===== config.mk =====
export PLATFORM = asap7
export DESIGN_NAME = lc4_div_sequencer
export DESIGN_NICKNAME = d
export VERILOG_FILES = /design/src/rtl/lc4_div_pkg.sv /design/src/rtl/lc4_div_step.sv /design/src/rtl/lc4_div_sequencer.sv
export SDC_FILE = /design/constraint.sdc
export NUM_CORES = 1
export LEC_CHECK = 0
export BUFFER_PORTS_ARGS = -buffer_cell BUFx2_ASAP7_75t_R
export CORE_ASPECT_RATIO = 0.75
export CORE_MARGIN = 2
export CORE_UTILIZATION = 59
export CORNER = TC
export DETAILED_ROUTE_END_ITERATION = 8
export HOLD_SLACK_MARGIN = 3.0
export PLACE_DENSITY = 0.82
export SYNTH_ARGS = -nofsm -noshare
export SYNTH_HDL_FRONTEND = slang
export SYNTH_SLANG_ARGS = --single-unit

===== constraint.sdc =====
# times in ps, capacitances in fF
create_clock -name clk -period 490 [get_ports clk]
set_input_delay 49 -clock clk [delete_from_list [all_inputs] [get_ports clk]]
set_output_delay 49 -clock clk [all_outputs]
set_load 10 [all_outputs]

===== src/rtl/lc4_div_pkg.sv =====
// Shared types and helpers for the LC4 iterative divider.
package lc4_div_pkg;

  localparam int unsigned DIV_WIDTH = 16;

  typedef enum logic [1:0] {
    DIV_IDLE = 2'd0,
    DIV_RUN  = 2'd1,
    DIV_DONE = 2'd2
  } div_state_t;

  // Ceiling log2 with a floor of 1 so a single-iteration counter still has a bit.
  function automatic int unsigned clog2(input int unsigned n);
    int unsigned w;
    w = 1;
    while ((32'd1 << w) < n) w = w + 1;
    return w;
  endfunction

endpackage


===== src/rtl/lc4_div_step.sv =====
// One combinational restoring-division step: shift in a dividend bit, trial subtract.
module lc4_div_step
  import lc4_div_pkg::*;
#(
  parameter int unsigned WIDTH = DIV_WIDTH
) (
  input  logic [WIDTH-1:0] dvd_i,
  input  logic [WIDTH-1:0] rem_i,
  input  logic [WIDTH-1:0] q_i,
  input  logic [WIDTH-1:0] divisor_i,
  output logic [WIDTH-1:0] dvd_o,
  output logic [WIDTH-1:0] rem_o,
  output logic [WIDTH-1:0] q_o
);

  logic [WIDTH-1:0] rem_t;
  logic             ge;

  always_comb begin
    rem_t = (rem_i << 1) | WIDTH'(dvd_i[WIDTH-1]);
    ge    = (rem_t >= divisor_i);
    dvd_o = dvd_i << 1;
    rem_o = ge ? (rem_t - divisor_i) : rem_t;
    q_o   = (q_i << 1) | WIDTH'(ge);
  end

endmodule


===== src/rtl/lc4_div_sequencer.sv =====
// Multi-cycle unsigned DIV/MOD unit: valid/ready operand intake, restoring steps, held result.
module lc4_div_sequencer
  import lc4_div_pkg::*;
#(
  parameter int unsigned WIDTH           = DIV_WIDTH,
  parameter int unsigned STEPS_PER_CYCLE = 1
) (
  input  logic             clk,
  input  logic             rst_n,
  input  logic             i_flush,
  input  logic             i_valid,
  output logic             o_ready,
  input  logic [WIDTH-1:0] i_dividend,
  input  logic [WIDTH-1:0] i_divisor,
  output logic             o_valid,
  input  logic             i_out_ready,
  output logic [WIDTH-1:0] o_quotient,
  output logic [WIDTH-1:0] o_remainder,
  output logic             o_busy
);

  localparam int unsigned ITERS = WIDTH / STEPS_PER_CYCLE;
  localparam int unsigned CW    = clog2(ITERS);
  localparam logic [CW-1:0] LAST = CW'(ITERS - 1);

  div_state_t       state_q, state_d;
  logic [WIDTH-1:0] dvd_q, dvd_d, rem_q, rem_d, q_q, q_d, dsr_q, dsr_d;
  logic [WIDTH-1:0] quot_q, quot_d, remd_q, remd_d;
  logic [CW-1:0]    cnt_q, cnt_d;
  logic             accept, advance, last_iter;
  logic [WIDTH-1:0] dvd_n, rem_n, q_n;

  assign accept    = (state_q == DIV_IDLE) && i_valid && !i_flush;
  assign advance   = (state_q == DIV_RUN) && !i_flush;
  assign last_iter = (cnt_q == LAST);

  // Chain of restoring steps evaluated within one clock.
  for (genvar g = 0; g < STEPS_PER_CYCLE; g++) begin : g_step
    logic [WIDTH-1:0] dvd_in, rem_in, q_in, dvd_out, rem_out, q_out;
    if (g == 0) begin : g_first
      assign dvd_in = dvd_q;
      assign rem_in = rem_q;
      assign q_in   = q_q;
    end else begin : g_next
      assign dvd_in = g_step[g-1].dvd_out;
      assign rem_in = g_step[g-1].rem_out;
      assign q_in   = g_step[g-1].q_out;
    end
    lc4_div_step #(.WIDTH(WIDTH)) u_step (
      .dvd_i    (dvd_in),
      .rem_i    (rem_in),
      .q_i      (q_in),
      .divisor_i(dsr_q),
      .dvd_o    (dvd_out),
      .rem_o    (rem_out),
      .q_o      (q_out)
    );
  end

  assign dvd_n = g_step[STEPS_PER_CYCLE-1].dvd_out;
  assign rem_n = g_step[STEPS_PER_CYCLE-1].rem_out;
  assign q_n   = g_step[STEPS_PER_CYCLE-1].q_out;

  always_ff @(posedge clk) begin
    if (!rst_n) state_q <= DIV_IDLE;
    else        state_q <= state_d;
  end

  always_comb begin
    state_d = state_q;
    if (i_flush) begin
      state_d = DIV_IDLE;
    end else begin
      unique case (state_q)
        DIV_IDLE: if (i_valid) state_d = (i_divisor == '0) ? DIV_DONE : DIV_RUN;
        DIV_RUN:  if (last_iter) state_d = DIV_DONE;
        DIV_DONE: if (i_out_ready) state_d = DIV_IDLE;
        default:  state_d = DIV_IDLE;
      endcase
    end
  end

  always_comb begin
    o_ready = (state_q == DIV_IDLE);
    o_valid = (state_q == DIV_DONE);
    o_busy  = (state_q == DIV_RUN) || (state_q == DIV_DONE);
  end

  assign o_quotient  = quot_q;
  assign o_remainder = remd_q;

  // Working and result registers; results only change on a zero-divide accept or the final step.
  always_comb begin
    dvd_d  = dvd_q;
    rem_d  = rem_q;
    q_d    = q_q;
    dsr_d  = dsr_q;
    cnt_d  = cnt_q;
    quot_d = quot_q;
    remd_d = remd_q;
    if (accept) begin
      dvd_d = i_dividend;
      dsr_d = i_divisor;
      rem_d = '0;
      q_d   = '0;
      cnt_d = '0;
      if (i_divisor == '0) begin
        quot_d = '0;
        remd_d = '0;
      end
    end else if (advance) begin
      dvd_d = dvd_n;
      rem_d = rem_n;
      q_d   = q_n;
      cnt_d = cnt_q + CW'(1);
      if (last_iter) begin
        quot_d = q_n;
        remd_d = rem_n;
      end
    end
  end

  always_ff @(posedge clk) begin
    if (!rst_n) begin
      dvd_q  <= '0;
      rem_q  <= '0;
      q_q    <= '0;
      dsr_q  <= '0;
      cnt_q  <= '0;
      quot_q <= '0;
      remd_q <= '0;
    end else begin
      dvd_q  <= dvd_d;
      rem_q  <= rem_d;
      q_q    <= q_d;
      dsr_q  <= dsr_d;
      cnt_q  <= cnt_d;
      quot_q <= quot_d;
      remd_q <= remd_d;
    end
  end

endmodule


==> qor.json, run 1 <==
{
  "detailed_place_hpwl_um": 1328,
  "slowest_delay_ps": 62,
  "cp.depth": 10,
  "critical_path_buf_inv_count": 1,
  "worstPathRequired_ps": 555,
  "n_antenna_cell": 0,
  "syn2layout_area_growth_pct": 8.462,
  "grt_usage": 0.08254,
  "netlist_instances": 669,
  "cap_violations": 0,
  "post-route-min-period_ps": 400.5,
  "fin_tns_setup_ps": 0,
  "placement_row_count": 37,
  "synth_xor_area_frac": 0.05878,
  "finalSetupViolCount": 0,
  "syn_nets": 707,
  "routabilityCongestion": 0.5892,
  "final.setup.worst_slack_ps": 89.51,
  "hp-class": "primary input to register",
  "pin_count": 72,
  "postCtsSetupRepairBufs": 0,
  "reg2reg_from": "dsr_q[0]$_SDFFE_PN0P_",
  "mostFrequentLayoutCells": "INVx1 (100), DFFHQNx1 (100), BUFx2 (72)",
  "via_count": 6249,
  "synth-compound-area-share": 0.2651,
  "static-leakage-power_nw": 87.24,
  "reg2regPathDepth": 10,
  "final_layout_size_suffix_gt1_frac": 0.3884,
  "achievable-frequency_mhz": 2497,
  "critical-path-top-delay-family": "compound AO/OA/AOI/OAI gates",
  "final_cycle_share": 0.8173,
  "path_max_fanout": 12,
  "mappedNetlistArea_um2": 84.08,
  "netlist-cell-type-count": 40,
  "post_cts_hold_buffer_count": 0,
  "viasPerCell": 7.811,
  "portBuffers": 71,
  "r2r_slack_ps": 90,
  "final-hold-violation-count": 0,
  "hold_start": "i_flush",
  "routedWlPerCell_um": 2.228,
  "timing.critical_path.arrival_ps": 465,
  "cts_buffers": 9,
  "cts_root_buf": "BUFx4",
  "crit_path_top_delay_cell": "DFFHQNx1",
  "fp.dieArea_um2": 255.0,
  "synth.avg_cell_area_um2": 0.1257,
  "ys_warn_count": 1,
  "grt_max_degree": 60,
  "wire_length_of_the_first_global_routing_pass_um": 2827,
  "detailedRoute.firstPassIterationCount": 4,
  "drt.antenna.violating_nets": 0,
  "timing.hold.ws_ps": 5.807,
  "outcome": "finished clean",
  "async_flop_share": 0,
  "tritoncts_clock_tree": "done",
  "global_route.overflow_total": 0,
  "clock_sink_total": 100,
  "cts_resized": 0,
  "clock_latency_ps": 68,
  "layout.cells.non_filler": 800,
  "initialDrtViolationCount": 163,
  "fin_nets": 759,
  "path_common_cell": "OA211x2",
  "power.density_cell_area_mw_per_mm2": 5449,
  "worstReg2RegEnd": "g_step[0].rem_in[13]$_SDFFE_PP0P_",
  "timing.clock.skew_ps": 6.426,
  "dpl.cell_count": 784,
  "cts_max_path_buffers": 2,
  "first_global_vias": 5638,
  "dominantRegCellSynth": "DFFHQNx1",
  "drc_errors": 0,
  "critical_path.endpoint_type": "register",
  "grt_setup_unrepaired": "no",
  "worst_hold_path.endpoint": "state_q[1]$_SDFFE_PP0P_",
  "synth_seq_area_share": 0.3468,
  "clkTransAtPathRegs_ps": 33,
  "timing_max_transition_violations_final": 0,
  "dp_worst_setup_slack_ps": 96.93,
  "fp.coreArea_um2": 137.0,
  "totalWireLength_um": 1782,
  "critical_path.cell_chain": "INVx1, AND2x2, FAx1, MAJx2, OA211x2, OAI21x1, AND3x2, OR5x1, OA211x2, OA211x2",
  "floorplan.die.height_um": 14.34,
  "setup.worst_path.class": "register to register",
  "synth_comb_area_leader": "compound AO/OA/AOI/OAI gates",
  "worstSetupStartpointType": "register",
  "synth_adder_area_share": 0.007109,
  "yosys_register_bits": 100,
  "timing_worst_slew_pin_value_ps": 145.0,
  "slew_headroom": 0.5468,
  "floorplan.initialDensity": 0.6136,
  "width_of_the_chip_um": 17.78,
  "clock_tree.htree_level_count": 3,
  "vdd.ir_drop.worst_v": 0.002404,
  "worst_hold_path_stage_count": 3,
  "post_synth_and_or_nand_nor_area_fraction": 0.2322
}
## layer usage
metal	vias up	wire length [um]	track usage
M4	48	234	0.03193
M5	0	45	0.01830
M7	-	0	0
M2	3340	680	0.1949
M6	0	0	0
M3	453	821	0.1574
M1	2408	-	-
## cell type report
type | count | area [um2]
Tap cell | 74 | 2.158
Clock buffer | 11 | 1.196
Sequential cell | 100 | 29.16
Clock inverter | 5 | 0.9331
Timing Repair Buffer | 80 | 5.963
Multi-Input combinational cell | 429 | 47.36
Inverter | 101 | 4.432
Fill cell | 702 | 45.82
## worst max path at each step
stage	startpoint	endpoint	slack (ps)
after floorplan	dsr_q[0]$_SDFFE_PN0P_	o_remainder[13]$_SDFFE_PN0P_	104
after detailed placement	dsr_q[0]$_SDFFE_PN0P_	o_remainder[11]$_SDFFE_PN0P_	97
after CTS	dsr_q[0]$_SDFFE_PN0P_	g_step[0].rem_in[13]$_SDFFE_PP0P_	93
final	dsr_q[0]$_SDFFE_PN0P_	g_step[0].rem_in[13]$_SDFFE_PP0P_	90
after global placement	dsr_q[0]$_SDFFE_PN0P_	o_remainder[12]$_SDFFE_PN0P_	103
after global routing	dsr_q[0]$_SDFFE_PN0P_	o_remainder[11]$_SDFFE_PN0P_	81
## registers in the layout (all words and copies together), names as in the netlist
| signal | count |
|---|---|
| dsr_q | 16 |
| dvd_q | 16 |
| o_quotient | 16 |
| o_remainder | 16 |
| g_step.q_in | 15 |
| g_step.rem_in | 15 |
| cnt_q | 4 |
| state_q | 2 |
## cells in the mapped netlist (2+ instances only)
cell	n	area share
AO22x1	14	0.022
AND3x1	40	0.042
INVx1	100	0.052
OA21x2	32	0.039
OR3x1	26	0.027
XNOR2x1	9	0.019
BUFx3	2	0.0021
XOR2x2	2	0.0038
DFFHQNx1	100	0.35
OAI21x1	15	0.021
AO21x1	7	0.0073
OA211x2	39	0.054
AO32x1	31	0.043
BUFx6f	3	0.0052
OA31x2	8	0.021
OR2x2	21	0.022
BUFx2	33	0.029
OR4x1	8	0.0097
AND2x2	50	0.052
NOR2x1	13	0.014
OAI22x1	21	0.036
AND4x1	10	0.012
AO31x2	3	0.0083
NAND2x1	43	0.045
XNOR2x2	19	0.036
AOI21x1	4	0.0055
MAJx2	3	0.0047
## kinds of logic (layout without fill, tap and decap cells)
logic type / Yosys count / in the layout
adder cells (fa/ha/maj): 4 / 4
AO/OA/AOI/OAI: 178 / 178
AND/OR/NAND/NOR: 217 / 217
XOR/XNOR: 30 / 30
buffers and inverters: 140 / 197
flip-flops: 100 / 100
## through the flow
stage	power (mW)	util	instance area (um2)
final	0.4969	0.6656	91.20
after global routing	0.5089	0.6656	91.20
after CTS	0.4961	0.6656	91.20
after detailed placement	0.3673	0.6500	89.07
after global placement	0.3659	0.6500	89.07
after floorplan	0.3558	-	84.08
## tightest hold or removal path, delay by kind of cell
family / cells / cell delay (ps)
buf+inv: 2 / 26
simple gates: 1 / 17
## power breakdown
| part | leakage (nW) | switching [mW] | internal (mW) | total [mW] |
|---|---|---|---|---|
| registers | 22.1 | 0.00714 | 0.248 | 0.255 |
| clock network | 2.07 | 0.0883 | 0.0505 | 0.139 |
| logic | 63.1 | 0.0526 | 0.0504 | 0.103 |
| total | 87.2 | 0.148 | 0.349 | 0.497 |
No activity file was read; power rests on OpenSTA's default activity.
==> run 2, diff against run 1 <==
--- a/config.mk
+++ b/config.mk
@@ -5,10 +5,11 @@
 export SDC_FILE = /design/constraint.sdc
 export NUM_CORES = 1
 export LEC_CHECK = 0
+export ABC_AREA = 1
 export BUFFER_PORTS_ARGS = -buffer_cell BUFx2_ASAP7_75t_R
 export CORE_ASPECT_RATIO = 0.75
 export CORE_MARGIN = 2
-export CORE_UTILIZATION = 59
+export CORE_UTILIZATION = 60
 export CORNER = TC
 export DETAILED_ROUTE_END_ITERATION = 8
 export HOLD_SLACK_MARGIN = 3.0
==> constraint.sdc (replaced) <==
# times in ps, capacitances in fF
create_clock -name clk -period 380 [get_ports clk]
set_input_delay 38 -clock clk [delete_from_list [all_inputs] [get_ports clk]]
set_output_delay 38 -clock clk [all_outputs]
set_load 10 [all_outputs]
==> run 2 against run 1 <==
Cell count rose by 15%. Sequential cell count stayed put. Global-route usage grew 0.33 points. Critical path depth stayed put. Routed wire length rose by 6.1%. Worst hold slack better by 0.66 ps. Largest power group unchanged.
==> qor.json, run 2 <==
{
  "worstSetupStartpointType": {"value": "register", "change": "unchanged"},
  "timing.clock.skew": {"value": 5.396, "unit": "ps", "change": "was 6.426 ps"},
  "critical_path.endpoint_type": {"value": "register", "change": "unchanged"},
  "initialDrtViolationCount": {"value": 90, "change": "was 163"},
  "slowest_delay": {"value": 90, "unit": "ps", "change": "was 62 ps"},
  "synth.area.top_cells": {"value": "DFFHQNx1 (32%), OA21x2 (10%), OAI21x1 (8.9%)", "change": "was DFFHQNx1 (35%), OA211x2 (5.4%), AND2x2 (5.2%)"},
  "static-leakage-power": {"value": 95.55, "unit": "nW", "change": "was 87.24 nW"},
  "drc_errors": {"value": 0, "change": "unchanged"},
  "dominantRegCellSynth": {"value": "DFFHQNx1", "change": "unchanged"},
  "clkTransAtPathRegs": {"value": 33, "unit": "ps", "change": "about the same"},
  "final_cycle_share": {"value": 0.9532, "change": "was 0.8173"},
  "final.setup.worst_slack": {"value": 17.79, "unit": "ps", "change": "was 89.51 ps"},
  "ys_warn_count": {"value": 1, "change": "unchanged"},
  "achievable-frequency": {"value": 2761, "unit": "MHz", "change": "was 2497 MHz"},
  "path_common_cell": {"value": "OAI21x1", "change": "was OA211x2"},
  "fin_tns_setup": {"value": 0, "unit": "ps", "change": "unchanged"},
  "wire_length_of_the_first_global_routing_pass": {"value": 3021, "unit": "um", "change": "was 2827 um"},
  "finalSetupViolCount": {"value": 0, "change": "unchanged"},
  "final_common_cell": "BUFx2",
  "timing_worst_slew_pin_value": {"value": 124.4, "unit": "ps", "change": "was 145.0 ps"},
  "via_count": {"value": 6544, "change": "was 6249"},
  "worstPathRequired": {"value": 435, "unit": "ps", "change": "was 555 ps"},
  "yosys_register_bits": {"value": 100, "change": "unchanged"},
  "n_antenna_cell": {"value": 0, "change": "unchanged"},
  "crit_path_top_delay_cell": {"value": "DFFHQNx1", "change": "unchanged"},
  "viasPerCell": {"value": 7.098, "change": "was 7.811"},
  "floorplan.initialDensity": {"value": 0.6114, "change": "was 0.6136"},
  "async_flop_share": {"value": 0, "change": "unchanged"},
  "tritoncts_clock_tree": {"value": "done", "change": "unchanged"},
  "global_route.overflow_total": {"value": 0, "change": "unchanged"},
  "clock_latency": {"value": 70, "unit": "ps", "change": "was 68 ps"},
  "post-synth-top-count-cell": "INVx1",
  "totalWireLength": {"value": 1891, "unit": "um", "change": "was 1782 um"},
  "first_global_vias": {"value": 6050, "change": "was 5638"},
  "layout.area.seq": {"value": 29.16, "unit": "um2", "change": "unchanged"},
  "path_max_fanout": {"value": 23, "change": "was 12"},
  "syn_nets": {"value": 780, "change": "was 707"},
  "routabilityCongestion": {"value": 0.6027, "change": "was 0.5892"},
  "fin_nets": {"value": 877, "change": "was 759"},
  "synth_top_cells_by_count": {"value": "INVx1 (106), DFFHQNx1 (100), OA21x2 (90)", "change": "was DFFHQNx1 (100), INVx1 (100), AND2x2 (50)"},
  "clock_tree.htree_level_count": {"value": 3, "change": "unchanged"},
  "synth_largest_type_area_fraction": {"value": 0.3189, "change": "was 0.3468"},
  "m4_length": {"value": 193, "unit": "um", "change": "was 234 um"},
  "timing_max_transition_violations_final": {"value": 0, "change": "unchanged"},
  "vdd.ir_drop.worst": {"value": 0.002837, "unit": "V", "change": "was 0.002404 V"},
  "clock_sink_total": {"value": 100, "change": "unchanged"},
  "synth_seq_area_share": {"value": 0.3189, "change": "was 0.3468"},
  "fp.dieArea": {"value": 268.2, "unit": "um2", "change": "was 255.0 um2"},
  "timing.critical_path.arrival": {"value": 417, "unit": "ps", "change": "was 465 ps"},
  "portBuffers": {"value": 71, "change": "unchanged"},
  "setup.worst_path.class": {"value": "register to register", "change": "unchanged"},
  "width_of_the_chip": {"value": 18.25, "unit": "um", "change": "was 17.78 um"},
  "drt.antenna.violating_nets": {"value": 0, "change": "unchanged"},
  "multi_input_comb_area": {"value": 53.09, "unit": "um2", "change": "was 47.36 um2"},
  "reg2reg_from": {"value": "g_step[0].rem_in[6]$_SDFFE_PP0P_", "change": "was dsr_q[0]$_SDFFE_PN0P_"},
  "netlist.top_cell.by_area": {"value": "DFFHQNx1", "change": "unchanged"},
  "final-hold-violation-count": {"value": 0, "change": "unchanged"},
  "critical-path-top-delay-family": {"value": "compound AO/OA/AOI/OAI gates", "change": "unchanged"},
  "floorplan.die.height": {"value": 14.69, "unit": "um", "change": "was 14.34 um"},
  "dp_worst_setup_slack": {"value": 25.39, "unit": "ps", "change": "was 96.93 ps"},
  "filler_cell_count": {"value": 783, "change": "was 702"},
  "routedWlPerCell": {"value": 2.051, "unit": "um", "change": "was 2.228 um"},
  "mappedNetlistArea": {"value": 91.43, "unit": "um2", "change": "was 84.08 um2"},
  "cts_root_buf": {"value": "BUFx4", "change": "unchanged"},
  "outcome": {"value": "finished clean", "change": "unchanged"},
  "slew_headroom": {"value": 0.6113, "change": "was 0.5468"},
  "cts_buffers": {"value": 9, "change": "unchanged"},
  "critical_path_buf_inv_count": {"value": 2, "change": "was 1"},
  "cap_violations": {"value": 0, "change": "unchanged"},
  "postCtsSetupRepairBufs": {"value": 0, "change": "unchanged"},
  "fp.coreArea": {"value": 149.5, "unit": "um2", "change": "was 137.0 um2"},
  "pin_count": {"value": 72, "change": "unchanged"},
  "hp-class": {"value": "primary input to register", "change": "unchanged"},
  "syn2layout_area_growth": {"value": 12.39, "unit": "%", "change": "was 8.462%"},
  "m3_wirelength": {"value": 904, "unit": "um", "change": "was 821 um"},
  "detailed_place_hpwl": {"value": 1424, "unit": "um", "change": "was 1328 um"},
  "grt_max_degree": {"value": 50, "change": "was 60"},
  "netlist-cell-type-count": {"value": 35, "change": "was 40"},
  "grt_setup_unrepaired": {"value": "no", "change": "unchanged"},
  "mostFrequentLayoutCells": {"value": "BUFx2 (114), INVx1 (106), DFFHQNx1 (100)", "change": "was INVx1 (100), DFFHQNx1 (100), BUFx2 (72)"},
  "power.density_cell_area": {"value": 7987, "unit": "mW/mm2", "change": "was 5449 mW/mm2"},
  "cts_max_path_buffers": {"value": 2, "change": "unchanged"},
  "grt_usage": {"value": 0.08581, "change": "was 0.08254"},
  "hold_start": {"value": "i_divisor[2]", "change": "was i_flush"},
  "critical_path.cell_chain": {"value": "NOR2x1, OAI21x1, OAI21x1, INVx2, OAI21x1, AOI21x1, BUFx6f, AND2x2, NOR2x1, AOI21x1", "change": "was INVx1, AND2x2, FAx1, MAJx2, OA211x2, OAI21x1, AND3x2, OR5x1, OA211x2, OA211x2"},
  "setup.worst_path.start": {"value": "g_step[0].rem_in[6]$_SDFFE_PP0P_", "change": "was dsr_q[0]$_SDFFE_PN0P_"},
  "detailedRoute.firstPassIterationCount": {"value": 4, "change": "unchanged"},
  "m2_length": {"value": 751, "unit": "um", "change": "was 680 um"},
  "cts_resized": {"value": 0, "change": "unchanged"},
  "placement_row_count": {"value": 39, "change": "was 37"},
  "final_layout_size_suffix_gt1_frac": {"value": 0.3602, "change": "was 0.3884"},
  "netlist_instances": {"value": 742, "change": "was 669"},
  "synth.avg_cell_area": {"value": 0.1232, "unit": "um2", "change": "was 0.1257 um2"},
  "post-route-min-period": {"value": 362.2, "unit": "ps", "change": "was 400.5 ps"}
}
## run 2: changes by cell type after synthesis, moves of 20 or more
cell,previous run,this run
OAI21x1,15,70
OA211x2,39,4
OAI22x1,21,1
AND2x2,50,11
OA21x2,32,90
AOI21x1,4,51
OR2x2,21,1
NOR2x1,13,72
OR3x1,26,3
## run 2: logic make-up (layout without fill, tap and decap cells)
kind of cell    count (synthesis)  after routing  synth area share
compound gates                266            266            0.3228
fa+ha+maj                       1              1          0.002232
buf+inv                       156            258            0.1005
flops                         100            100            0.3189
simple gates                  184            184            0.1933
xor+xnor                       35             35           0.06235
## run 2: worst min-delay path, stage by stage
cell and delay (ps):
BUFx2 15, BUFx2 18, OA21x2 23
## run 2: path summary, 6_finish.rpt
path                                                           to  slack (ps)  cells past startpoint
worst max-delay path            g_step[0].rem_in[12]$_SDFFE_PP0P_          18                     10
worst min-delay path                        dsr_q[2]$_SDFFE_PN0P_           6                      3
worst max register to register  g_step[0].rem_in[12]$_SDFFE_PP0P_          18                     10
worst min register to register       o_remainder[10]$_SDFFE_PN0P_          62                      3
## run 2: cell type report
type	instances	share of cell area
clock buffer	12	0.02171
clock inverter	4	0.01078
inverter	110	0.04767
multi-input combinational	486	0.5166
sequential	100	0.2838
tap	78	0.02213
timing repair buffer	132	0.09733
## run 2: power by group
group,switching [mW],internal [mW]
Combinational,0.144,0.0900
Sequential,0.0102,0.322
Clock,0.124,0.130
## run 2: routing by layer
layer  share of wire  GRT usage
M7                 0          0
M6                 0          0
M5             0.022    0.01879
M4              0.10    0.02263
M3              0.48     0.1718
M2              0.40     0.2023
## run 2: repair_timing
action	4_1_cts	5_1_grt
endpoints found under the setup margin	0	0
endpoints found under the hold margin	27	13
hold buffers	30	13
## run 2: stage by stage
step | area (um2) | utilization | total power [mW] | hold WS, ps | instances
floorplan | 91.43 | - | 0.5503 | 34.47 | 742
global placement | 96.29 | 0.6439 | 0.5681 | 57.24 | 863
detailed placement | 96.29 | 0.6439 | 0.5715 | 58.41 | 863
CTS | 101.8 | 0.6808 | 0.8193 | 3.012 | 909
global route | 102.8 | 0.6871 | 0.8417 | 3.226 | 922
finish | 102.8 | 0.6871 | 0.8207 | 6.471 | 922
==> run 3, diff against run 2 <==
--- a/config.mk
+++ b/config.mk
@@ -7,13 +7,15 @@
 export LEC_CHECK = 0
 export ABC_AREA = 1
 export BUFFER_PORTS_ARGS = -buffer_cell BUFx2_ASAP7_75t_R
+export CAP_MARGIN = 15
 export CORE_ASPECT_RATIO = 0.75
 export CORE_MARGIN = 2
 export CORE_UTILIZATION = 60
 export CORNER = TC
+export CTS_BUF_LIST = BUFx8_ASAP7_75t_R BUFx16f_ASAP7_75t_R
 export DETAILED_ROUTE_END_ITERATION = 8
 export HOLD_SLACK_MARGIN = 3.0
-export PLACE_DENSITY = 0.82
+export PLACE_DENSITY_LB_ADDON = 0.2
 export SYNTH_ARGS = -nofsm -noshare
 export SYNTH_HDL_FRONTEND = slang
 export SYNTH_SLANG_ARGS = --single-unit
==> run 3 against run 2 <==
Register-to-register slack improved by 9.6 ps. First-iteration DRC count shrank 21%. Count of clock-buffer cells in the layout shrank 2. Largest cell class unchanged.
==> qor.json, run 3 (same netlist as run 2, synthesis figures left out) <==
{
  "viasPerCell": {"value": 7.158, "change": "was 7.098"},
  "first_global_vias": {"value": 5790, "change": "was 6050"},
  "wire_length_of_the_first_global_routing_pass": {"value": 2881, "unit": "um", "change": "was 3021 um"},
  "width_of_the_chip": {"value": 18.25, "unit": "um", "change": "unchanged"},
  "path_common_cell": {"value": "NOR2x1", "change": "was OAI21x1"},
  "via_count": {"value": 6406, "change": "was 6544"},
  "timing.hold.ws": {"value": 5.873, "unit": "ps", "change": "was 6.471 ps"},
  "p_sw_frac": {"value": 0.3456, "change": "was 0.3386"},
  "dpl.cell_count": {"value": 868, "change": "was 863"},
  "mostFrequentLayoutCells": {"value": "INVx1 (108), DFFHQNx1 (100), OA21x2 (90)", "change": "was BUFx2 (114), INVx1 (106), DFFHQNx1 (100)"},
  "worstReg2RegEnd": {"value": "g_step[0].rem_in[13]$_SDFFE_PP0P_", "change": "was g_step[0].rem_in[12]$_SDFFE_PP0P_"},
  "final_layout_size_suffix_gt1_frac": {"value": 0.3366, "change": "was 0.3602"},
  "routedWlPerCell": {"value": 1.991, "unit": "um", "change": "was 2.051 um"},
  "timing.critical_path.arrival": {"value": 396, "unit": "ps", "change": "was 417 ps"},
  "fp.dieArea": {"value": 268.2, "unit": "um2", "change": "unchanged"},
  "drc_errors": {"value": 0, "change": "unchanged"},
  "floorplan.die.height": {"value": 14.69, "unit": "um", "change": "unchanged"},
  "reg2regPathDepth": {"value": 12, "change": "was 10"},
  "floorplan.initialDensity": {"value": 0.6114, "change": "unchanged"},
  "placement_row_count": {"value": 39, "change": "unchanged"},
  "detailedRoute.firstPassIterationCount": {"value": 3, "change": "was 4"},
  "power": {"value": 0.7780, "unit": "mW", "change": "was 0.8207 mW"},
  "total_non_filler_cell_area_in_the_finished_layout": {"value": 100.2, "unit": "um2", "change": "was 102.8 um2"},
  "sequentialPowerShare": {"value": 0.429, "change": "was 0.405"},
  "routabilityCongestion": {"value": 0.5808, "change": "was 0.6027"},
  "outcome": {"value": "finished clean", "change": "unchanged"},
  "timing.clock.skew": {"value": 4.317, "unit": "ps", "change": "was 5.396 ps"},
  "final_cycle_share": {"value": 0.9280, "change": "was 0.9532"},
  "totalWireLength": {"value": 1782, "unit": "um", "change": "was 1891 um"},
  "switching_power_of_the_nets": {"value": 0.2689, "unit": "mW", "change": "was 0.2779 mW"},
  "fin_nets": {"value": 850, "change": "was 877"},
  "fin_tns_setup": {"value": 0, "unit": "ps", "change": "unchanged"},
  "vdd.ir_drop.worst": {"value": 0.002677, "unit": "V", "change": "was 0.002837 V"},
  "grt_setup_unrepaired": {"value": "no", "change": "unchanged"},
  "r2r_slack": {"value": 27, "unit": "ps", "change": "was 18 ps"},
  "post-route-min-period": {"value": 352.7, "unit": "ps", "change": "was 362.2 ps"},
  "power.clock.fraction": {"value": 0.279, "change": "was 0.310"},
  "crit_path_top_delay_cell": {"value": "DFFHQNx1", "change": "unchanged"},
  "clock_tree.htree_level_count": {"value": 3, "change": "unchanged"},
  "syn2layout_area_growth": {"value": 9.584, "unit": "%", "change": "was 12.39%"},
  "worst_hold_path.endpoint": {"value": "dsr_q[4]$_SDFFE_PN0P_", "change": "was dsr_q[2]$_SDFFE_PN0P_"},
  "grt_usage": {"value": 0.08164, "change": "was 0.08581"},
  "tritoncts_clock_tree": {"value": "done", "change": "unchanged"},
  "achievable-frequency": {"value": 2836, "unit": "MHz", "change": "was 2761 MHz"},
  "reg2reg_from": {"value": "dvd_q[15]$_SDFFE_PN0P_", "change": "was g_step[0].rem_in[6]$_SDFFE_PP0P_"},
  "hp-class": {"value": "primary input to register", "change": "unchanged"},
  "critical_path.endpoint_type": {"value": "register", "change": "unchanged"},
  "drt.antenna.violating_nets": {"value": 0, "change": "unchanged"},
  "clkTransAtPathRegs": {"value": 20, "unit": "ps", "change": "was 33 ps"},
  "internal_power": {"value": 0.5090, "unit": "mW", "change": "was 0.5427 mW"},
  "power.density_cell_area": {"value": 7765, "unit": "mW/mm2", "change": "was 7987 mW/mm2"},
  "worstSetupStartpointType": {"value": "register", "change": "unchanged"},
  "hold_start": {"value": "i_divisor[4]", "change": "was i_divisor[2]"},
  "worstPathRequired": {"value": 423, "unit": "ps", "change": "was 435 ps"},
  "setup.worst_path.class": {"value": "register to register", "change": "unchanged"},
  "final-hold-violation-count": {"value": 0, "change": "unchanged"},
  "global_route.overflow_total": {"value": 0, "change": "unchanged"},
  "n_antenna_cell": {"value": 0, "change": "unchanged"},
  "share_comb_of_total_power": {"value": 0.292, "change": "was 0.285"},
  "cts_root_buf": {"value": "BUFx8", "change": "was BUFx4"},
  "static-leakage-power": {"value": 93.16, "unit": "nW", "change": "was 95.55 nW"},
  "path_max_fanout": {"value": 13, "change": "was 23"},
  "timing_max_transition_violations_final": {"value": 0, "change": "unchanged"},
  "cap_violations": {"value": 0, "change": "unchanged"},
  "worst_hold_path_stage_count": {"value": 2, "change": "was 3"},
  "timing_worst_slew_pin_value": {"value": 121.9, "unit": "ps", "change": "was 124.4 ps"},
  "detailed_place_hpwl": {"value": 1387, "unit": "um", "change": "was 1424 um"},
  "pin_count": {"value": 72, "change": "unchanged"},
  "cts_buffers": {"value": 9, "change": "unchanged"},
  "layout.cells.non_filler": {"value": 895, "change": "was 922"},
  "cts_max_path_buffers": {"value": 2, "change": "unchanged"},
  "post_dp_cell_area": {"value": 96.67, "unit": "um2", "change": "was 96.29 um2"},
  "final_common_cell": {"value": "INVx1", "change": "was BUFx2"},
  "portBuffers": {"value": 71, "change": "unchanged"},
  "critical-path-top-delay-family": {"value": "simple AND/OR/NAND/NOR gates", "change": "was compound AO/OA/AOI/OAI gates"},
  "grt_max_degree": {"value": 50, "change": "unchanged"},
  "fp.coreArea": {"value": 149.5, "unit": "um2", "change": "unchanged"},
  "clock_sink_total": {"value": 100, "change": "unchanged"},
  "cts_resized": {"value": 0, "change": "unchanged"},
  "critical_path.cell_chain": {"value": "INVx1, NOR2x1, FAx1, INVx1, NOR2x1, OAI21x1, OAI21x1, AOI21x1, BUFx3, AND2x2, NOR2x1, AOI21x1", "change": "was NOR2x1, OAI21x1, OAI21x1, INVx2, OAI21x1, AOI21x1, BUFx6f, AND2x2, NOR2x1, AOI21x1"},
  "slew_headroom": {"value": 0.6190, "change": "was 0.6113"},
  "finalSetupViolCount": {"value": 0, "change": "unchanged"},
  "critical_path_buf_inv_count": {"value": 3, "change": "was 2"},
  "clock_latency": {"value": 58, "unit": "ps", "change": "was 70 ps"},
  "slowest_delay": {"value": 58, "unit": "ps", "change": "was 90 ps"},
  "initialDrtViolationCount": {"value": 71, "change": "was 90"}
}
## run 3: cell types whose count changed in the layout (fill, tap and decap cells not counted), sizes merged
| cell | change |
|---|---|
| INV | +3 |
| CKINVDC | -1 |
| BUF | -29 |
## run 3: stage by stage
step           worst slack (ps)  utilization
6_report                  27.35       0.6700
5_1_grt                   12.33       0.6700
4_1_cts                   27.37       0.6651
3_5_place_dp              27.38       0.6464
3_3_place_gp              31.24       0.6464
2_1_floorplan             23.85            -
## run 3: power by group through the flow
stage | combinational [mW] | sequential [mW] | clock (mW)
6_report | 0.227 | 0.334 | 0.217
5_1_grt | 0.238 | 0.334 | 0.228
4_1_cts | 0.225 | 0.334 | 0.218
3_5_place_dp | 0.225 | 0.346 | 0
3_3_place_gp | 0.223 | 0.346 | 0
2_1_floorplan | 0.207 | 0.343 | 0
## run 3: what timing repair did
item                                   in CTS  in global routing
setup buffers                               0                  0
endpoints found under the hold margin       1                 10
hold buffers                                1                 10
## run 3: how the worst max path moves through the flow
| stage | from | to | slack, ps | cells past startpoint |
|---|---|---|---|---|
| 2_1_floorplan | dvd_q[15]$_SDFFE_PN0P_ | g_step[0].rem_in[5]$_SDFFE_PP0P_ | 24 | 12 |
| 6_report | dvd_q[15]$_SDFFE_PN0P_ | g_step[0].rem_in[13]$_SDFFE_PP0P_ | 27 | 12 |
| 3_5_place_dp | dvd_q[15]$_SDFFE_PN0P_ | g_step[0].rem_in[13]$_SDFFE_PP0P_ | 27 | 12 |
| 4_1_cts | dvd_q[15]$_SDFFE_PN0P_ | g_step[0].rem_in[13]$_SDFFE_PP0P_ | 27 | 12 |
| 3_3_place_gp | dvd_q[15]$_SDFFE_PN0P_ | g_step[0].rem_in[12]$_SDFFE_PP0P_ | 31 | 12 |
| 5_1_grt | dvd_q[15]$_SDFFE_PN0P_ | g_step[0].rem_in[13]$_SDFFE_PP0P_ | 12 | 12 |
## run 3: routing by layer
metal,wire [um],global-route usage,vias up,part of all wire
M5,44,0.01803,0,0.025
M4,192,0.02893,43,0.11
M7,0,0,-,0
M1,-,-,2561,-
M3,798,0.1522,359,0.45
M6,0,0,0,0
M2,746,0.1985,3443,0.42
## run 3: area by class of cell
class,instances,area (um2)
inverter,110,4.899
sequential,100,29.16
tap,78,2.274
timing repair buffer,105,8.048
multi-input combinational,486,53.09
clock buffer,10,1.750
clock inverter,6,0.9769
fill,788,49.35
